$ cat config.mk
export PLATFORM = ihp-sg13g2
export DESIGN_NAME = sat_counter
export DESIGN_NICKNAME = d
export VERILOG_FILES = /design/src/rtl/count_seq_checker_pkg.sv /design/src/rtl/count_seq_checker_sat_counter.sv
export SDC_FILE = /design/constraint.sdc
export NUM_CORES = 1
export LEC_CHECK = 0
export ABC_AREA = 1
export BUFFER_PORTS_ARGS = -buffer_cell sg13g2_buf_2
export CORE_AREA = 24 24 87 90
export CTS_CLUSTER_DIAMETER = 100
export DETAILED_ROUTE_END_ITERATION = 7
export DIE_AREA = 0 0 111 114
export GPL_TIMING_DRIVEN = 0
export MAX_ROUTING_LAYER = Metal4
export PLACE_DENSITY = 0.43
export SLEW_MARGIN = 20
export SYNTH_ARGS = -nofsm -noshare
export SYNTH_HDL_FRONTEND = slang
export SYNTH_SLANG_ARGS = --single-unit
$ cat constraint.sdc
create_clock -name clk -period 0.8 [get_ports clk]
set_input_delay 0.16 -clock clk [delete_from_list [all_inputs] [get_ports clk]]
set_output_delay 0.16 -clock clk [all_outputs]
set_load 0.05 [all_outputs]
$ cat src/rtl/count_seq_checker_pkg.sv
// rtl/count_seq_checker_pkg.sv - shared types, widths and saturating-increment helper
package count_pkg;

    localparam int COUNT_W = 8;

    typedef enum logic [0:0] {
        ACQUIRE = 1'b0,
        LOCKED  = 1'b1
    } chk_state_t;

    // Holds at the all-ones value of a width-bit counter; width must be below 32.
    function automatic logic [31:0] sat_inc(input logic [31:0] value, input int width);
        logic [31:0] max_val;
        max_val = (32'd1 << width) - 32'd1;
        return (value >= max_val) ? max_val : value + 32'd1;
    endfunction

endpackage

$ cat src/rtl/count_seq_checker_sat_counter.sv
// rtl/count_seq_checker_sat_counter.sv - saturating event counter with sync reset
module sat_counter
    import count_pkg::*;
#(
    parameter int WIDTH = 8
) (
    input  logic             clk,
    input  logic             reset,
    input  logic             inc,
    output logic [WIDTH-1:0] count
);

    logic [WIDTH-1:0] count_q;
    logic [WIDTH-1:0] count_d;
    logic [31:0]      next_val;

    always_comb begin
        next_val = sat_inc(32'(count_q), WIDTH);
        count_d  = count_q;
        if (inc) begin
            count_d = next_val[WIDTH-1:0];
        end
    end

    always_ff @(posedge clk) begin
        if (reset) begin
            count_q <= '0;
        end else begin
            count_q <= count_d;
        end
    end

    assign count = count_q;

endmodule

==> flow_summary.json, run 1 <==
{
  "clkTransAtPathRegs_ns": 0.05,
  "hold_viol_final": 0,
  "reg2reg_slack_ns": -0.01,
  "rsz0062_at_grt": "true",
  "synth_top_area_share": 0.513,
  "root_buffer": "buf_2",
  "cap_violations": 0,
  "worst_path_largest_cell_delay_ns": 0.21,
  "grt_max_degree": 8,
  "reg2reg_from": "count[3]",
  "endpoint_kind": "flip-flop",
  "placed_cells": 68,
  "crit_slowest_cell": "dfrbpq_2",
  "fin_skew_ns": 0.00284,
  "synthTopCellsByCount": "9 x nand2_1, 8 x dfrbpq_1, 7 x a21oi_1",
  "yosys.area.top_type": "dfrbpq_1",
  "cp_cell_sequence": "nand2_2 > nor3_2 > nand3_1 > buf_4 > a21oi_2",
  "period_needed_ns": 0.811,
  "h-tree-depth": 1,
  "cp.required_ns": 0.83,
  "largest_reg_flops": 8,
  "core_area_sq_um": 3800,
  "postSynthCellCount": 51,
  "final_util": 0.282,
  "hpwlAfterDp_microns": 1150,
  "drc": 0,
  "cp-startpoint": "count[3]",
  "antenna_found_initial": 0,
  "r2r-end": "count[3]",
  "ant_nets": 0,
  "io_buffers": 10,
  "critPathMaxFanout": 5,
  "hold_class": "in -> reg",
  "worst_slack_ns": -0.0114,
  "powerDensity_nw_per_um2": 718,
  "cts.path.max_buffers": 2,
  "peakVddDrop_v": 0.00257,
  "setup_tns_ns": -0.0374,
  "grt_usage": 0.0265,
  "synth_area_leaders": "dfrbpq_1 51%, nand2_1 8.6%, a21oi_1 8.3%",
  "cp.arrival_ns": 0.85,
  "yosysMostFrequentCell": "nand2_1",
  "maxSlewHeadroom": 0.954,
  "wl_per_cell_microns": 19.5,
  "setup_violations": 6,
  "num_io_pins": 11,
  "path_delay_family": "simple AND/OR/NAND/NOR gates",
  "failed_checks": "setup timing",
  "grt_pass1_wl_microns": 2480,
  "worst_pin_slew_ns": 0.115,
  "viasPerCell": 4.79,
  "worst-path-stages": 5,
  "synth_seq_cells": 8,
  "cts_hold_buf": 0,
  "slew_violations": 0,
  "path_class": "reg -> reg",
  "taps": 0,
  "overflow": 0,
  "seq_area_frac_synth": 0.513,
  "final_cells": 81,
  "drive_gt1_frac": 0.444,
  "fin_nets": 86,
  "place_area_sq_um": 920,
  "gp_congestion": 0.601,
  "start_util": 0.201,
  "diodes": 0,
  "power.leakage_nw": 172,
  "cts_tree": "built",
  "die_w_microns": 111,
  "dr_total_vias": 388,
  "fin_crit_sh": 1.01,
  "drtIter0Drc": 31,
  "syn-mean-instance-area_sq_um": 15.0,
  "rows": 16,
  "start_kind": "flip-flop",
  "grt_pass1_vias": 414,
  "insertion_delay_ns": 0.15,
  "finalInstanceArea_sq_um": 1070,
  "drv_fanout": 0,
  "dieArea_sq_um": 12700,
  "ys_warn_count": 1,
  "clkSinkCount": 8,
  "area_delta_synth_final_pct": 40.4,
  "wirelength_microns": 1580,
  "drtPass1Iterations": 3,
  "min_path_cells": 2,
  "syn-cell-area_sq_um": 764,
  "rr_worst_depth": 5,
  "die_y_microns": 114,
  "cts_buffers": 3,
  "fillers": 278,
  "status": "complete, but fails checks",
  "path_buf_inv": 1,
  "fmax_ghz": 1.23,
  "crit_end": "count[3]",
  "synth-main-ff-cell": "dfrbpq_1",
  "synth.distinct_cells": 16
}
[kinds of logic (layout without fill, tap and decap cells)]
group,count (synthesis),after routing,share of synthesized area
AO/OA/AOI/OAI,9,9,0.107
XOR/XNOR,1,1,0.0190
buffers and inverters,7,30,0.0523
flip-flops,8,8,0.513
other,1,8,0.00950
AND/OR/NAND/NOR,25,25,0.299
[area by class of cell]
| type | instances | area, sq um | area share |
|---|---|---|---|
| inverter | 7 | 39.9 | 0.0372 |
| multi-input combinational | 35 | 348 | 0.325 |
| sequential | 8 | 406 | 0.379 |
| clock buffer | 3 | 27.2 | 0.0254 |
| tie | 8 | 58.1 | 0.0541 |
| timing repair buffer | 20 | 192 | 0.179 |
[worst min-delay path by stage]
stage             start        to  slack [ns]
2_1_floorplan     reset  count[1]        0.21
3_3_place_gp   count[5]  count[7]        0.31
3_5_place_dp   count[6]  count[7]        0.31
4_1_cts           reset  count[2]        0.17
5_1_grt           reset  count[4]        0.19
6_report          reset  count[4]        0.19
[routing by layer]
metal	up-vias	global-route usage	wire, microns
Metal1	226	-	-
Metal2	160	0.0447	832
Metal3	2	0.0327	743
Metal4	0	0	4
Metal5	-	-	0
[stage by stage]
step	total power [mW]	hold WS [ns]	setup WS, ns
3_5_place_dp	0.609	0.314	-0.0563
4_1_cts	0.770	0.174	-0.0181
2_1_floorplan	0.593	0.213	-0.0235
6_report	0.770	0.190	-0.0114
3_3_place_gp	0.609	0.313	-0.0641
5_1_grt	0.798	0.190	-0.109
[where the power goes]
| part | switching [mW] | internal (mW) |
|---|---|---|
| combinational | 0.0323 | 0.0184 |
| sequential | 0.00539 | 0.551 |
| clock | 0.0880 | 0.0742 |
[layout by cell type (no fill, tap or decap), drive strengths merged]
| master | instances |
|---|---|
| dfrbpq | 8 |
| inv | 7 |
| nand3 | 4 |
| nor2 | 3 |
| nor2b | 1 |
| nand2b | 1 |
| buf | 23 |
| nand2 | 11 |
| tiehi | 8 |
| nand4 | 1 |
| nor3 | 4 |
| a21oi | 7 |
| xnor2 | 1 |
| o21ai | 2 |
[what timing repair did]
action	in CTS	in global routing
setup endpoints to repair	7	6
pin swaps	2	6
gates resized for setup	0	8
setup buffers	2	8
Power figures use the tool's default switching activity.
==> inputs of run 2 (changes only) <==
--- a/config.mk
+++ b/config.mk
@@ -8,12 +8,12 @@
 export ABC_AREA = 1
 export BUFFER_PORTS_ARGS = -buffer_cell sg13g2_buf_2
 export CORE_AREA = 24 24 87 90
+export CTS_BUF_LIST = sg13g2_buf_4 sg13g2_buf_8
 export CTS_CLUSTER_DIAMETER = 100
 export DETAILED_ROUTE_END_ITERATION = 7
 export DIE_AREA = 0 0 111 114
 export GPL_TIMING_DRIVEN = 0
 export MAX_ROUTING_LAYER = Metal4
-export PLACE_DENSITY = 0.43
 export SLEW_MARGIN = 20
 export SYNTH_ARGS = -nofsm -noshare
 export SYNTH_HDL_FRONTEND = slang
==> run 2 against run 1 <==
  * The run still ends with setup timing unresolved
  * Setup slack got worse by 0.0052 ns
  * Clock skew shrank 0.0022 ns
  * Sequential cell count stayed put
  * Final area stayed put
  * Cell count decreased by 2.5%
  * First-iteration DRC count down 29%
  * Maximum frequency decreased by 0.64%
  * Global-route usage is 0.15 points lower
  * Register-to-register slack barely moved
  * Routed wire length shrank 2.1%
  * Die area did not move
==> flow_summary.json, run 2 (same netlist as run 1, synthesis figures left out) <==
{
  "status": "complete, but fails checks",
  "failed_checks": "setup timing",
  "ant_nets": 0,
  "endpoint_kind": "flip-flop",
  "taps": 0,
  "placed_cells": 68,
  "worst_path_largest_cell_delay_ns": 0.20,
  "maxSlewHeadroom": 0.915,
  "setup_tns_ns": -0.0318,
  "wirelength_microns": 1550,
  "reg2reg_slack_ns": -0.02,
  "fin_crit_sh": 1.02,
  "start_util": 0.201,
  "final_cells": 79,
  "dieArea_sq_um": 12700,
  "clkTransAtPathRegs_ns": 0.03,
  "worst-path-stages": 6,
  "worst_pin_slew_ns": 0.212,
  "cts.path.max_buffers": 2,
  "grt_usage": 0.0250,
  "rr_worst_depth": 6,
  "cts_buffers": 3,
  "path_delay_family": "simple AND/OR/NAND/NOR gates",
  "die_y_microns": 114,
  "drive_gt1_frac": 0.468,
  "r2r-end": "count[5]",
  "finalInstanceArea_sq_um": 1070,
  "drtPass1Iterations": 4,
  "root_buffer": "buf_4",
  "cpMostUsedCell": "nand2_2",
  "slew_violations": 0,
  "layout_commonest_cell": "buf_2",
  "io_buffers": 10,
  "worst_slack_ns": -0.0166,
  "hold_viol_final": 0,
  "path_buf_inv": 1,
  "rows": 16,
  "grt_pass1_vias": 388,
  "place_area_sq_um": 920,
  "peakVddDrop_v": 0.00374,
  "area_delta_synth_final_pct": 40.4,
  "num_io_pins": 11,
  "fin_nets": 84,
  "grt_max_degree": 8,
  "drtIter0Drc": 22,
  "gp_congestion": 0.598,
  "start_kind": "flip-flop",
  "fin_skew_ns": 0.000596,
  "die_w_microns": 111,
  "setup_violations": 2,
  "cap_violations": 0,
  "hold_class": "in -> reg",
  "cp-startpoint": "count[1]",
  "cp.arrival_ns": 0.86,
  "grt_pass1_wl_microns": 2300,
  "dr_total_vias": 380,
  "insertion_delay_ns": 0.16,
  "h-tree-depth": 1,
  "reg2reg_from": "count[1]",
  "powerDensity_nw_per_um2": 778,
  "rsz0062_at_grt": "true",
  "hpwlAfterDp_microns": 1130,
  "crit_end": "count[5]",
  "overflow": 0,
  "viasPerCell": 4.81,
  "antenna_found_initial": 0,
  "fmax_ghz": 1.22,
  "mostFrequentLayoutCells": "10 x buf_2, 8 x nand2_1, 8 x dfrbpq_2, 8 x tiehi, 6 x buf_1",
  "power.leakage_nw": 172,
  "largest_reg_flops": 8,
  "path_class": "reg -> reg",
  "crit_slowest_cell": "dfrbpq_2",
  "cts_tree": "built",
  "wl_per_cell_microns": 19.6,
  "diodes": 0,
  "period_needed_ns": 0.817,
  "cp.required_ns": 0.84,
  "core_area_sq_um": 3800,
  "critPathMaxFanout": 3,
  "drc": 0,
  "cp_cell_sequence": "nand2_2 > nor2b_2 > nand4_1 > buf_1 > nand2_2 > a21oi_2",
  "clkSinkCount": 8,
  "p_total_mw": 0.834,
  "drv_fanout": 0
}
run 2: routing by layer:
layer	wire length, microns	GRT usage	vias up
Metal1	-	-	222
Metal3	711	0.0335	4
Metal4	8	0	0
Metal2	825	0.0386	154
Metal5	0	-	-
run 2: worst reg2reg max path: stages, from the launching register on:
cell and delay (ns):
dfrbpq_2 0.20, nand2_2 0.07, nor2b_2 0.07, nand4_1 0.16, buf_1 0.12, nand2_2 0.04
a21oi_2 0.05
run 2: timing repair:
| item | CTS | global route |
|---|---|---|
| hold buffers | 0 | 0 |
| gates resized for setup | 0 | 10 |
| pin swaps | 4 | 3 |
| gates cloned | 0 | 0 |
| setup endpoints to repair | 6 | 8 |
| setup buffers | 4 | 4 |
run 2: worst min-delay path by stage:
stage             start       end  slack (ns)  cells after the start
6_report          reset  count[2]        0.19                      2
3_3_place_gp   count[5]  count[7]        0.31                      2
2_1_floorplan     reset  count[1]        0.21                      1
3_5_place_dp   count[5]  count[7]        0.31                      2
4_1_cts           reset  count[7]        0.17                      2
5_1_grt           reset  count[1]        0.19                      2
run 2: power by group:
| part | total, mW | internal (mW) | switching [mW] |
|---|---|---|---|
| logic | 0.0534 | 0.0186 | 0.0348 |
| clock network | 0.222 | 0.137 | 0.0851 |
| registers | 0.558 | 0.554 | 0.00470 |
| total | 0.834 | 0.709 | 0.125 |
run 2: cell type report:
type,instances,area (sq um)
Fill cell,277,2730
Sequential cell,8,406
Multi-Input combinational cell,35,357
Timing Repair Buffer,18,163
Tie cell,8,58.1
Clock buffer,3,43.5
Inverter,7,43.5
run 2: through the flow:
step / utilization / hold slack [ns] / setup WS, ns
floorplan: - / 0.213 / -0.0235
global placement: 0.242 / 0.309 / -0.0344
detailed placement: 0.242 / 0.311 / -0.0377
CTS: 0.263 / 0.170 / -0.0165
global route: 0.282 / 0.193 / -0.103
finish: 0.282 / 0.191 / -0.0166
==> inputs of run 3 (changes only) <==
--- a/config.mk
+++ b/config.mk
@@ -7,11 +7,11 @@
 export LEC_CHECK = 0
 export ABC_AREA = 1
 export BUFFER_PORTS_ARGS = -buffer_cell sg13g2_buf_2
-export CORE_AREA = 24 24 87 90
+export CORE_AREA = 18 18 81 84
 export CTS_BUF_LIST = sg13g2_buf_4 sg13g2_buf_8
 export CTS_CLUSTER_DIAMETER = 100
 export DETAILED_ROUTE_END_ITERATION = 7
-export DIE_AREA = 0 0 111 114
+export DIE_AREA = 0 0 99 102
 export GPL_TIMING_DRIVEN = 0
 export MAX_ROUTING_LAYER = Metal4
 export SLEW_MARGIN = 20
==> run 3 against run 2 <==
  * The run still ends with setup timing unresolved
  * Non-clock buffer count grew 3
  * Maximum frequency is 0.41% higher
  * Worst hold slack worse by 0.022 ns
  * Via count rose by 2.9%
  * Count of clock-buffer cells in the layout unchanged
  * Clock skew rose by 0.00066 ns
  * Register-to-register slack barely moved
  * Power is essentially flat
  * Sequential cell count unchanged
  * Sequential share of layout area is 0.19 points higher
  * Final area down 0.51%
  * First-iteration DRC count is 18% higher
  * Critical path type unchanged
==> flow_summary.json, run 3 (same netlist as run 1, synthesis figures left out) <==
{
  "p_switching_mw": 0.126,
  "rsz0062_at_grt": "true",
  "root_buffer": "buf_4",
  "wirelength_microns": 1430,
  "cap_violations": 0,
  "min-delay-start": "reset",
  "die_w_microns": 99,
  "grt_max_degree": 8,
  "taps": 0,
  "ant_nets": 0,
  "final_cells": 82,
  "drv_fanout": 0,
  "rows": 17,
  "fin_crit_sh": 1.02,
  "peakVddDrop_v": 0.00259,
  "power.leakage_nw": 185,
  "diodes": 0,
  "rr_worst_depth": 6,
  "dieArea_sq_um": 10100,
  "gp_congestion": 0.556,
  "endpoint_kind": "flip-flop",
  "largest_reg_flops": 8,
  "hold_viol_final": 0,
  "r2r-end": "count[5]",
  "h-tree-depth": 1,
  "start_kind": "flip-flop",
  "place_area_sq_um": 920,
  "cts.path.max_buffers": 2,
  "fmax_ghz": 1.23,
  "p_total_mw": 0.834,
  "multi_input_area_sq_um": 339,
  "hold_class": "in -> reg",
  "critPathMaxFanout": 4,
  "worst_pin_slew_ns": 0.164,
  "area_delta_synth_final_pct": 39.7,
  "fin_nets": 87,
  "reg2reg_from": "count[0]",
  "drtIter0Drc": 26,
  "die_y_microns": 102,
  "regArea_sq_um": 406,
  "worst_slack_ns": -0.0133,
  "setup_tns_ns": -0.0176,
  "grt_usage": 0.0294,
  "min_path_cells": 2,
  "num_io_pins": 11,
  "maxSlewHeadroom": 0.934,
  "status": "complete, but fails checks",
  "drtPass1Iterations": 4,
  "hpwlAfterDp_microns": 1110,
  "io_buffers": 10,
  "grt_pass1_vias": 388,
  "placed_cells": 68,
  "cp.required_ns": 0.85,
  "slew_violations": 0,
  "core_area_sq_um": 4010,
  "min_to": "count[1]",
  "start_util": 0.190,
  "path_class": "reg -> reg",
  "powerDensity_nw_per_um2": 782,
  "mostFrequentLayoutCells": "11 x buf_2, 9 x buf_1, 8 x nand2_1, 8 x dfrbpq_2, 8 x tiehi",
  "power.share.clock": 0.270,
  "overflow": 0,
  "cts_tree": "built",
  "cp.arrival_ns": 0.86,
  "dr_total_vias": 391,
  "drive_gt1_frac": 0.390,
  "antenna_found_initial": 0,
  "grt_pass1_wl_microns": 2250,
  "reg2reg_slack_ns": -0.01,
  "period_needed_ns": 0.813,
  "wl_per_cell_microns": 17.4,
  "fin_skew_ns": 0.00126,
  "viasPerCell": 4.77,
  "fillers": 293,
  "p_seq_frac": 0.669,
  "finalInstanceArea_sq_um": 1070,
  "comb_power_share": 0.060,
  "setup_violations": 2,
  "cts_buffers": 3,
  "drc": 0,
  "insertion_delay_ns": 0.16,
  "p_int_mw": 0.708,
  "clkTransAtPathRegs_ns": 0.04,
  "switching_share": 0.151,
  "failed_checks": "setup timing",
  "layout_commonest_cell": "buf_2",
  "clkSinkCount": 8
}
[run 3: layer usage]
layer	vias to the layer above	GRT usage	routed length, microns
Metal2	158	0.0527	780
Metal1	229	-	-
Metal4	0	0	25
Metal5	-	-	0
Metal3	4	0.0342	623
[run 3: final cells by class]
| cell class | instances | area share |
|---|---|---|
| tie cells | 8 | 0.0544 |
| inverters | 7 | 0.0374 |
| flip-flops and latches | 8 | 0.381 |
| clock buffers | 3 | 0.0408 |
| repair buffers | 21 | 0.168 |
| multi-input cells | 35 | 0.318 |
[run 3: power by group through the flow]
stage	Sequential, mW	Combinational, mW	Clock (mW)
finish	0.558	0.0505	0.226
CTS	0.558	0.0462	0.241
global route	0.559	0.0553	0.259
detailed placement	0.565	0.0436	0
global placement	0.565	0.0432	0
floorplan	0.577	0.0157	0
[run 3: per-stage QoR]
stage / utilization / worst slack, ns / hold slack [ns]
6_report: 0.266 / -0.0133 / 0.169
5_1_grt: 0.266 / -0.0800 / 0.174
4_1_cts: 0.249 / -0.0199 / 0.157
3_5_place_dp: 0.229 / -0.0475 / 0.318
3_3_place_gp: 0.229 / -0.0356 / 0.310
2_1_floorplan: - / -0.0235 / 0.213
[run 3: critical path, cell delays in order, from the launching register on]
cell      delay (ns)
dfrbpq_2        0.20
nand2_2         0.07
nor2b_2         0.07
nand4_1         0.16
buf_1           0.12
nand2_2         0.04
a21oi_2         0.05
[run 3: how the worst max path moves through the flow]
| stage | startpoint | to | depth (start not counted) |
|---|---|---|---|
| final | count[0] | count[5] | 6 |
| after global routing | count[0] | count[5] | 6 |
| after global placement | inc | count[7] | 5 |
| after detailed placement | inc | count[7] | 5 |
| after CTS | count[2] | count[6] | 5 |
| after floorplan | count[0] | count[6] | 5 |
[run 3: what timing repair did]
item                                   4_1_cts  5_1_grt
setup buffers                                4        7
pin swaps                                    3        5
setup endpoints to repair                    7        7
hold buffers                                 0        0
endpoints found under the hold margin        0        0
resized for setup                            0        4
